===== config.mk =====
export PLATFORM = asap7
export DESIGN_NAME = data_ram_arbiter
export DESIGN_NICKNAME = d
export VERILOG_FILES = /design/src/rtl/data_ram_arbiter.sv
export SDC_FILE = /design/constraint.sdc
export NUM_CORES = 1
export LEC_CHECK = 0
export BUFFER_PORTS_ARGS = -buffer_cell BUFx2_ASAP7_75t_R
export CORE_ASPECT_RATIO = 0.6
export CORE_UTILIZATION = 35
export CORNER = TC
export CTS_BUF_LIST = BUFx4_ASAP7_75t_R
export DETAILED_ROUTE_END_ITERATION = 8
export PLACE_DENSITY = 0.84
export SLEW_MARGIN = 15
export SYNTH_ARGS = -nofsm -noshare
export SYNTH_HDL_FRONTEND = slang
export SYNTH_SLANG_ARGS = --single-unit

===== constraint.sdc =====
# times in ps, capacitances in fF
create_clock -name clk -period 300 [get_ports clk]
set_input_delay 75 -clock clk [delete_from_list [all_inputs] [get_ports clk]]
set_output_delay 75 -clock clk [all_outputs]
set_load 2 [all_outputs]

===== src/rtl/data_ram_arbiter.sv =====
// rtl/data_ram_arbiter.sv - two-master single-access arbiter for the byte-lane data RAM
// Optional build macro: ARB_ROUND_ROBIN_EN (alternate grants on ties instead of master 0 priority).
module data_ram_arbiter #(
  parameter int MAX_WAIT = 8,
  parameter int WAIT_W   = 8
) (
  input  logic        clk,
  input  logic        rst,
  input  logic        m0_req,
  input  logic        m0_we,
  input  logic [3:0]  m0_sel,
  input  logic [31:0] m0_addr,
  input  logic [31:0] m0_wdata,
  output logic [31:0] m0_rdata,
  output logic        m0_ack,
  output logic        m0_stall,
  input  logic        m1_req,
  input  logic        m1_we,
  input  logic [3:0]  m1_sel,
  input  logic [31:0] m1_addr,
  input  logic [31:0] m1_wdata,
  output logic [31:0] m1_rdata,
  output logic        m1_ack,
  output logic        ram_ce,
  output logic        ram_we,
  output logic [3:0]  ram_sel,
  output logic [31:0] ram_addr,
  output logic [31:0] ram_wdata,
  input  logic [31:0] ram_rdata
);

  typedef enum logic [1:0] {IDLE = 2'd0, OWN0 = 2'd1, OWN1 = 2'd2} state_e;

  localparam logic [WAIT_W-1:0] WAIT_SAT = {WAIT_W{1'b1}};
  localparam logic [WAIT_W-1:0] WAIT_ONE = WAIT_W'(1);
  localparam logic [WAIT_W-1:0] WAIT_LIM = WAIT_W'(MAX_WAIT);

  state_e            state_q, state_d;
  logic              last_owner_q, last_owner_d;
  logic [WAIT_W-1:0] cnt0_q, cnt0_d, cnt1_q, cnt1_d;
  logic              starve0, starve1;

  assign starve0  = (cnt0_q >= WAIT_LIM);
  assign starve1  = (cnt1_q >= WAIT_LIM);
  assign m0_stall = m0_req & ~m0_ack;

  // Grant state, last successful owner and starvation counters
  always_ff @(posedge clk or negedge rst) begin
    if (!rst) begin
      state_q      <= IDLE;
      last_owner_q <= 1'b1;
      cnt0_q       <= '0;
      cnt1_q       <= '0;
    end else begin
      state_q      <= state_d;
      last_owner_q <= last_owner_d;
      cnt0_q       <= cnt0_d;
      cnt1_q       <= cnt1_d;
    end
  end

  // A master that requests while not owning the RAM has waited one more cycle
  always_comb begin
    cnt0_d = '0;
    cnt1_d = '0;
    if (m0_req && state_q != OWN0) begin
      cnt0_d = (cnt0_q == WAIT_SAT) ? cnt0_q : cnt0_q + WAIT_ONE;
    end
    if (m1_req && state_q != OWN1) begin
      cnt1_d = (cnt1_q == WAIT_SAT) ? cnt1_q : cnt1_q + WAIT_ONE;
    end
  end

  // Grant decision in IDLE; one-cycle RAM access steering in OWN0/OWN1
  always_comb begin
    state_d      = IDLE;
    last_owner_d = last_owner_q;
    ram_ce       = 1'b0;
    ram_we       = 1'b0;
    ram_sel      = '0;
    ram_addr     = '0;
    ram_wdata    = '0;
    m0_ack       = 1'b0;
    m0_rdata     = '0;
    m1_ack       = 1'b0;
    m1_rdata     = '0;
    unique case (state_q)
      IDLE: begin
        if (starve0) begin
          state_d = OWN0;
        end else if (starve1) begin
          state_d = OWN1;
        end else if (m0_req && m1_req) begin
`ifdef ARB_ROUND_ROBIN_EN
          state_d = last_owner_q ? OWN0 : OWN1;
`else
          state_d = OWN0;
`endif
        end else if (m0_req) begin
          state_d = OWN0;
        end else if (m1_req) begin
          state_d = OWN1;
        end
      end
      OWN0: begin
        // A dropped request is an abandoned grant: no access, no ack
        if (m0_req) begin
          ram_ce       = 1'b1;
          ram_we       = m0_we;
          ram_sel      = m0_sel;
          ram_addr     = m0_addr;
          ram_wdata    = m0_wdata;
          m0_ack       = 1'b1;
          m0_rdata     = m0_we ? 32'h0 : ram_rdata;
          last_owner_d = 1'b0;
        end
      end
      OWN1: begin
        if (m1_req) begin
          ram_ce       = 1'b1;
          ram_we       = m1_we;
          ram_sel      = m1_sel;
          ram_addr     = m1_addr;
          ram_wdata    = m1_wdata;
          m1_ack       = 1'b1;
          m1_rdata     = m1_we ? 32'h0 : ram_rdata;
          last_owner_d = 1'b1;
        end
      end
      default: state_d = IDLE;
    endcase
  end

endmodule


Word level (Yosys, flattened, before mapping)
Index checks and enable logic that the tools add are counted.

Flip-flop bits (word level): 18. Input bits: 174.

Mux-type cells: 33. Magnitude comparators: 2. Reductions and logical operators: 4. Eq/ne operators: 8. Bitwise logic cells: 2. Add/subtract/negate cells: 2.

Operator list (number): 32-bit two-way mux (10); 32-bit one-hot mux with 2 select lines (2); 8-bit two-way mux (4); 8-bit by 1-bit adder with 8-bit output, second input constant (2); 8-bit == test, second input constant (2); 8-bit by 4-bit greater-or-equal comparator with 1-bit output, second input constant (2); 2-bit two-way mux (6); 4-bit two-way mux (2); 4-bit one-hot mux with 2 select lines (1); 1-bit two-way mux (6); 2-bit inequality test, second input constant (3); 1-bit one-hot mux with 2 select lines (2); 1-bit logical AND (3); 2-bit by 1-bit == test with 1-bit output, second input constant (1); 2-bit == test, second input constant (1); 2-bit zero test (1); 2-bit by 1-bit inequality test with 1-bit output, second input constant (1); 1-bit AND (1); 1-bit inverter (1).

Logic depth before layout (Yosys ltp)
Gate-level depths: netlist of the first run.

Depth after elaboration: 6. Mapped depth: 5. Mapped depth without buffers: 4.

Least setup slack after synthesis of the first run
Ideal clock, no wire load.

Kind: register -> output. From: register state_q[1]. To: output ram_addr[0]. Cell stages (with the launch flop): 6. Required time: 225.0 ps. Path buffers: 2. Data arrival time: 211.1 ps. Slack: 13.9 ps. Cell sequence: DFFASRHQNx1 INVx1 AND3x1 BUFx3 BUFx2 AO22x1.

Word-level cells in the longest chain between the ends: 2. Elaborated cells between the ends (all ways): 3. Those cells by class: 2 x eq/ne; 1 x mux.

Ends and longest elaborated chain: start, declared (line 38) `state_e state_q, state_d;`; start signal, assigned (line 55) `state_q <= state_d;`; 2-bit == test / 2-bit by 1-bit == test with 1-bit output (equally long branches) (line 87) `unique case (state_q)`; 32-bit one-hot mux with 2 select lines (*) (line 87); end, declared (line 27) `output logic [31:0] ram_addr,`.

Every way passes the cells marked *; elsewhere a longest branch is shown, timed or not.

Final worst setup path of the first run
From: register state_q[1]. To: output ram_wdata[13].

Word-level cells in the longest chain between the ends: 2. Elaborated cells between the ends (all ways): 3. Those cells by class: 2 x eq/ne; 1 x mux.

Ends and longest elaborated chain: 2-bit == test / 2-bit by 1-bit == test with 1-bit output (equally long branches) (line 87); 32-bit one-hot mux with 2 select lines (*) (line 87); end, declared (line 28) `output logic [31:0] ram_wdata,`.

Marked as above.

==> out/metrics.cfg, run 1 <==
[critical_path]
critPathTopFamily=buffers and inverters
critPathSlowestCell=DFFASRHQNx1
crit_path_end_kind=output port
crit_fanout=29
crit_path_cell_trace=BUFx3 -> AND3x4 -> BUFx12f -> AO22x1 -> BUFx2
worst-path-buf-inv=3
cp.arrival_ps=269
worst-setup-path-type=reg -> out
critPathRequiredTime_ps=225
critPathMaxStageDelay_ps=67
crit_path_start_kind=register

[clock_tree]
clkTransAtPathRegs_ps=20
cts.sinks=18
cts_hold_buffers=0
cts_tree=built
clock-root-buffer=BUFx4
htreeDepth=1
numCtsBuffers=3
clk_path_buf_depth=2
clk-insertion-delay-late_ps=51

[placement]
dpl_worst_slack_ps=-5.703
gp_congestion=0.6430
dp.final_hpwl_mm=1.343
port_buffers=310

[final_layout]
final_core_util=0.6985
ff_latch_area_um2=6.823
drive_gt1_frac=0.6562
nNetsFinal=749
multiInputGateArea_um2=21.21
num-fill-cells=483
syn_to_final_growth_pct=93.29
diodes=0

[route]
dr_wl_m4_um=288
drtIter0Drc=118
drc_errors=0
drt_pass1_iterations=3
dr_wl_m3_um=734
routedWlPerCell_um=2.669
ant_nets=0
drt_wl_total_mm=1.668
dr_total_vias=4452
vias_per_cell=7.123
wirelength_m2_um=471

[worst_hold_path]
hold_class=in -> async

[pwr]
peakVddDrop_uv=2070
leakagePower_uw=0.06329
p_per_area_nw_per_um2=3982

[logic_synthesis]
yosysTopAreaCell=AO22x1
yosysTopAreaCellShare=0.2589
ys_types=24
synth-seq-area-share=0.2244
synth_cells=253
yosys_register_bits=18
netlist_area_um2=30.41
avgSynthCellArea_um2=0.1202
synth_area_leaders=AO22x1 (26%), DFFASRHQNx1 (22%), AND3x1 (20%)
yosysWarnings=1

[floorplanning]
dieArea_um2=129.4
std_cell_rows=26
initial_core_util=0.3614
die_w_um=14.03
num_io_pins=311
core_region_area_um2=84.16
fp.dieH_um=9.220

[global_routing]
grt_usage=0.1475
grt_pass1_wl_mm=2.362
grt_pass1_vias=4199
grt_overflow=0
grt_max_degree=32

[timing]
finClkSkew_ps=3.036
max-slew-margin-rel=0.7376
fin_ws_ps=-43.98
fmax_ghz=2.907
hold_viol_final=0
fin_crit_sh=1.147
period_needed_ps=344.0
rsz0062_at_grt=true
tightest_slew_ps=83.98
maxSlewViolCount=0
setup_viol=136

[job]
maxCapViolCount=0

[run_status]
violations=negative setup slack
status=finished, violations left

-- flip-flops by register name (all words and copies together) (netlist names) --
register	count
cnt1_q	8
state_q	2
cnt0_q	8
-- final cells by class --
cell class,count,share of cell area
Clock buffer,3,0.005208
Inverter,13,0.009921
Multi-Input combinational cell,192,0.3609
Sequential cell,18,0.1161
Tap cell,52,0.02579
Tie cell,18,0.01339
Timing Repair Buffer,329,0.4687
-- repair_timing --
item                       CTS  global route
setup endpoints to repair  136           137
setup buffers                3             1
pin swaps                    0             3
gates resized for setup     75            39
gates cloned                 4             0
-- placed cells by master (no fill, tap or decap), drive strengths merged --
master     count
OR4            7
DFFASRHQN     18
OA21           3
INV           13
NOR2           5
AND4           1
TIEHI         18
AO21           3
AOI21          3
OR2            3
AND3          70
AND5           2
AO22          69
BUF          332
OA211          8
OR3            5
NAND2          8
OAI21          5
-- worst paths after layout --
kind                            start            end  slack (ps)  cells past startpoint
max                        state_q[1]  ram_wdata[13]         -44                      5
min in group clk               m1_req     state_q[1]          64                      4
min reg2reg                 cnt1_q[7]      cnt1_q[7]          67                      1
max reg2reg                 cnt0_q[0]      cnt0_q[6]          50                      4
max in group asynchronous         rst     state_q[1]         248                      1
min                               rst      cnt0_q[6]          30                      1
-- Yosys cell counts --
cell type,n
AO21x1,3
AND3x2,1
AND3x1,69
OAI21x1,5
AND4x1,1
OR2x6,1
OA211x2,8
BUFx2,25
INVx1,13
AOI21x1,3
BUFx3,3
DFFASRHQNx1,18
AND5x1,2
BUFx6f,1
OR2x2,2
NOR2x1,5
OA21x2,3
AO22x1,60
OR3x1,5
OR4x1,6
OR4x2,1
AO22x2,9
NAND2x1,8
TIEHIx1,1
-- report_power, final --
group / switching (uW) / total, uW / internal (uW)
combinational: 62.9 / 145 / 82.3
sequential: 3.12 / 48.3 / 45.2
clock: 22.2 / 40.5 / 18.3
-- through the flow --
| step | setup TNS (ps) | hold WS (ps) | cell area (um^2) | cells | total power (uW) |
|---|---|---|---|---|---|
| finish | -4469 | 29.76 | 58.79 | 625 | 234.1 |
| global route | -5367 | 31.76 | 58.79 | 625 | 241.5 |
| CTS | -4109 | 31.07 | 57.63 | 625 | 227.8 |
| detailed placement | -31.47 | 67.33 | 54.56 | 615 | 175.1 |
| global placement | -3.797 | 65.20 | 54.56 | 615 | 173.5 |
| floorplan | 0 | 53.84 | 31.16 | 270 | 103.5 |
-- routing by layer --
| metal | track usage | share of wire | vias to the layer above |
|---|---|---|---|
| M1 | - | - | 1603 |
| M2 | 0.2715 | 0.28 | 2142 |
| M3 | 0.2800 | 0.44 | 507 |
| M4 | 0.09440 | 0.17 | 200 |
| M5 | 0.08101 | 0.10 | 0 |
| M6 | 0 | 0 | 0 |
| M7 | 0 | 0 | - |
-- cell families (layout without fill, tap and decap cells) --
| group | count (synthesis) | after routing | synth area share |
|---|---|---|---|
| buf+inv | 42 | 345 | 0.09204 |
| compound gates | 91 | 91 | 0.3821 |
| simple gates | 101 | 101 | 0.3001 |
| other cells | 1 | 18 | 0.001438 |
| flops | 18 | 18 | 0.2244 |
(Power assumes the default switching activity.)
==> run 2: changes to the inputs <==
CORE_ASPECT_RATIO = 1.2   (was 0.6)
SETUP_SLACK_MARGIN = 15.0   (was unset)
==> run 2 against run 1 <==
  * The run still ends with negative setup slack unresolved
  * Register-to-register slack barely moved
  * Largest cell class unchanged
  * Highest routed layer unchanged
  * Worst hold slack got worse by 0.82 ps
  * First-iteration DRC count rose by 8.5%
  * Clock-buffer cell count did not move
  * Power rose by 15%
  * Setup slack got worse by 2.6 ps
  * Critical path depth did not move
==> out/metrics.cfg, run 2 (synthesized netlist as in run 1, its figures left out) <==
[run_status]
status=finished, violations left
violations=negative setup slack

[final_layout]
drive_gt1_frac=0.7036
nNetsFinal=779
ff_latch_area_um2=6.823
diodes=0
num-fill-cells=395
syn_to_final_growth_pct=118.3
stdcell_area_um2=66.38
multiInputGateArea_um2=22.07
final_cell_mix=BUFx2 (183), BUFx3 (107), AND3x1 (67), BUFx6f (53), AO22x2 (42)
top_regs=cnt0_q: 8 flops, cnt1_q: 8 flops, state_q: 2 flops
mostFrequentLayoutCell=BUFx2
fin_cells=678

[pwr]
fin_total_pwr_uw=268.7
power_frac_seq=0.180
p_sw_uw=100.8
p_clk_frac=0.160
leakagePower_uw=0.08131
p_int_uw=167.7
p_per_area_nw_per_um2=4047
p_sw_frac=0.3753
combPwrFrac=0.659
peakVddDrop_uv=1837

[critical_path]
critPathRequiredTime_ps=225
crit_path_frequent_cell=BUFx3
worst-setup-path-type=reg -> out
crit_path_start_kind=register
reg2reg_depth=4
r2r_slack_ps=51
reg2reg_from=cnt0_q[1]
critPathSlowestCell=DFFASRHQNx1
crit_fanout=11
cp.arrival_ps=272
cp-startpoint=state_q[1]
crit_path_end_kind=output port
timing.rr.end=cnt0_q[6]
setup.worst_path.end=ram_wdata[18]
crit_path_cell_trace=BUFx3 -> AND3x4 -> BUFx6f -> AO22x1 -> BUFx3
critPathMaxStageDelay_ps=70

[clock_tree]
clock-root-buffer=BUFx4
clk-insertion-delay-late_ps=52
cts_tree=built
clk_path_buf_depth=2
numCtsBuffers=3
htreeDepth=1
clkTransAtPathRegs_ps=23
cts.sinks=18

[placement]
gp_congestion=0.6196
port_buffers=310
placed_area_um2=55.46
dp.final_hpwl_mm=1.407
dp_cells=640

[timing]
fin_ws_ps=-46.55
hold-worst-slack_ps=28.94
fmax_ghz=2.886
max-slew-margin-rel=0.7245
hold_viol_final=0
fin_crit_sh=1.155
period_needed_ps=346.6
finClkSkew_ps=3.025
tightest_slew_ps=88.17
maxSlewViolCount=0
rsz0062_at_grt=true
setup_viol=137

[route]
drtIter0Drc=128
drt_pass1_iterations=4
ant_nets=0
routedWlPerCell_um=2.994
drc_errors=0
vias_per_cell=7.437
drt_wl_total_mm=2.030
dr_total_vias=5042

[floorplanning]
dieArea_um2=128.3
fp.dieH_um=12.21
std_cell_rows=37
initial_core_util=0.3591
num_io_pins=311
core_region_area_um2=84.70
die_w_um=10.51

[global_routing]
grt_pass1_vias=4298
grt_usage=0.1565
grt_pass1_wl_mm=2.484
grt_max_degree=29
grt_overflow=0

[worst_hold_path]
hold_class=in -> async

[job]
maxCapViolCount=0

==> run 2: critical path: cells and delay by family (launching register included) <==
family / cells / cell delay (ps)
simple gates: 1 / 38
flops: 1 / 70
buf+inv: 3 / 78
compound gates: 1 / 30
==> run 2: how the worst min path moves through the flow <==
stage | start | end | slack (ps)
detailed placement | cnt1_q[7] | cnt1_q[7] | 66
global placement | cnt1_q[7] | cnt1_q[7] | 65
CTS | rst | cnt1_q[6] | 31
finish | rst | cnt0_q[0] | 29
global route | rst | cnt0_q[3] | 30
floorplan | rst | cnt0_q[0] | 54
==> run 2: power groups by stage <==
stage | clock, uW | combinational (uW) | sequential (uW)
finish | 43.1 | 177 | 48.4
global route | 44.0 | 182 | 48.5
CTS | 41.8 | 145 | 48.3
detailed placement | 0 | 126 | 49.6
global placement | 0 | 125 | 49.4
floorplan | 0 | 54.0 | 49.5
==> run 2: area by class of cell <==
| cell class | instances | share of cell area |
|---|---|---|
| Tie cell | 18 | 0.01186 |
| Sequential cell | 18 | 0.1028 |
| Tap cell | 74 | 0.03251 |
| Clock inverter | 1 | 0.0008785 |
| Multi-Input combinational cell | 195 | 0.3325 |
| Inverter | 13 | 0.009444 |
| Timing Repair Buffer | 356 | 0.5054 |
| Clock buffer | 3 | 0.004612 |
==> run 2: what timing repair did <==
| action | 4_1_cts | 5_1_grt |
|---|---|---|
| pin swaps | 2 | 49 |
| hold buffers | 0 | 0 |
| setup buffers | 7 | 3 |
| gates cloned | 6 | 19 |
| endpoints found under the setup margin | 137 | 137 |
| gates resized for setup | 88 | 180 |
==> run 2: metal layers <==
| metal | track usage | up-vias | routed length (um) |
|---|---|---|---|
| M4 | 0.1315 | 210 | 465 |
| M6 | 0 | 0 | 0 |
| M5 | 0.07472 | 0 | 178 |
| M2 | 0.3044 | 2436 | 550 |
| M7 | 0 | - | 0 |
| M3 | 0.2705 | 726 | 837 |
| M1 | - | 1670 | - |
==> run 2: stage by stage <==
stage,utilization,TNS (ps),setup WS (ps)
2_1_floorplan,-,0,14.07
3_3_place_gp,0.6548,0,0.5042
3_5_place_dp,0.6548,-2.943,-1.685
4_1_cts,0.7008,-4562,-39.11
5_1_grt,0.7838,-5795,-49.38
6_report,0.7838,-5354,-46.55
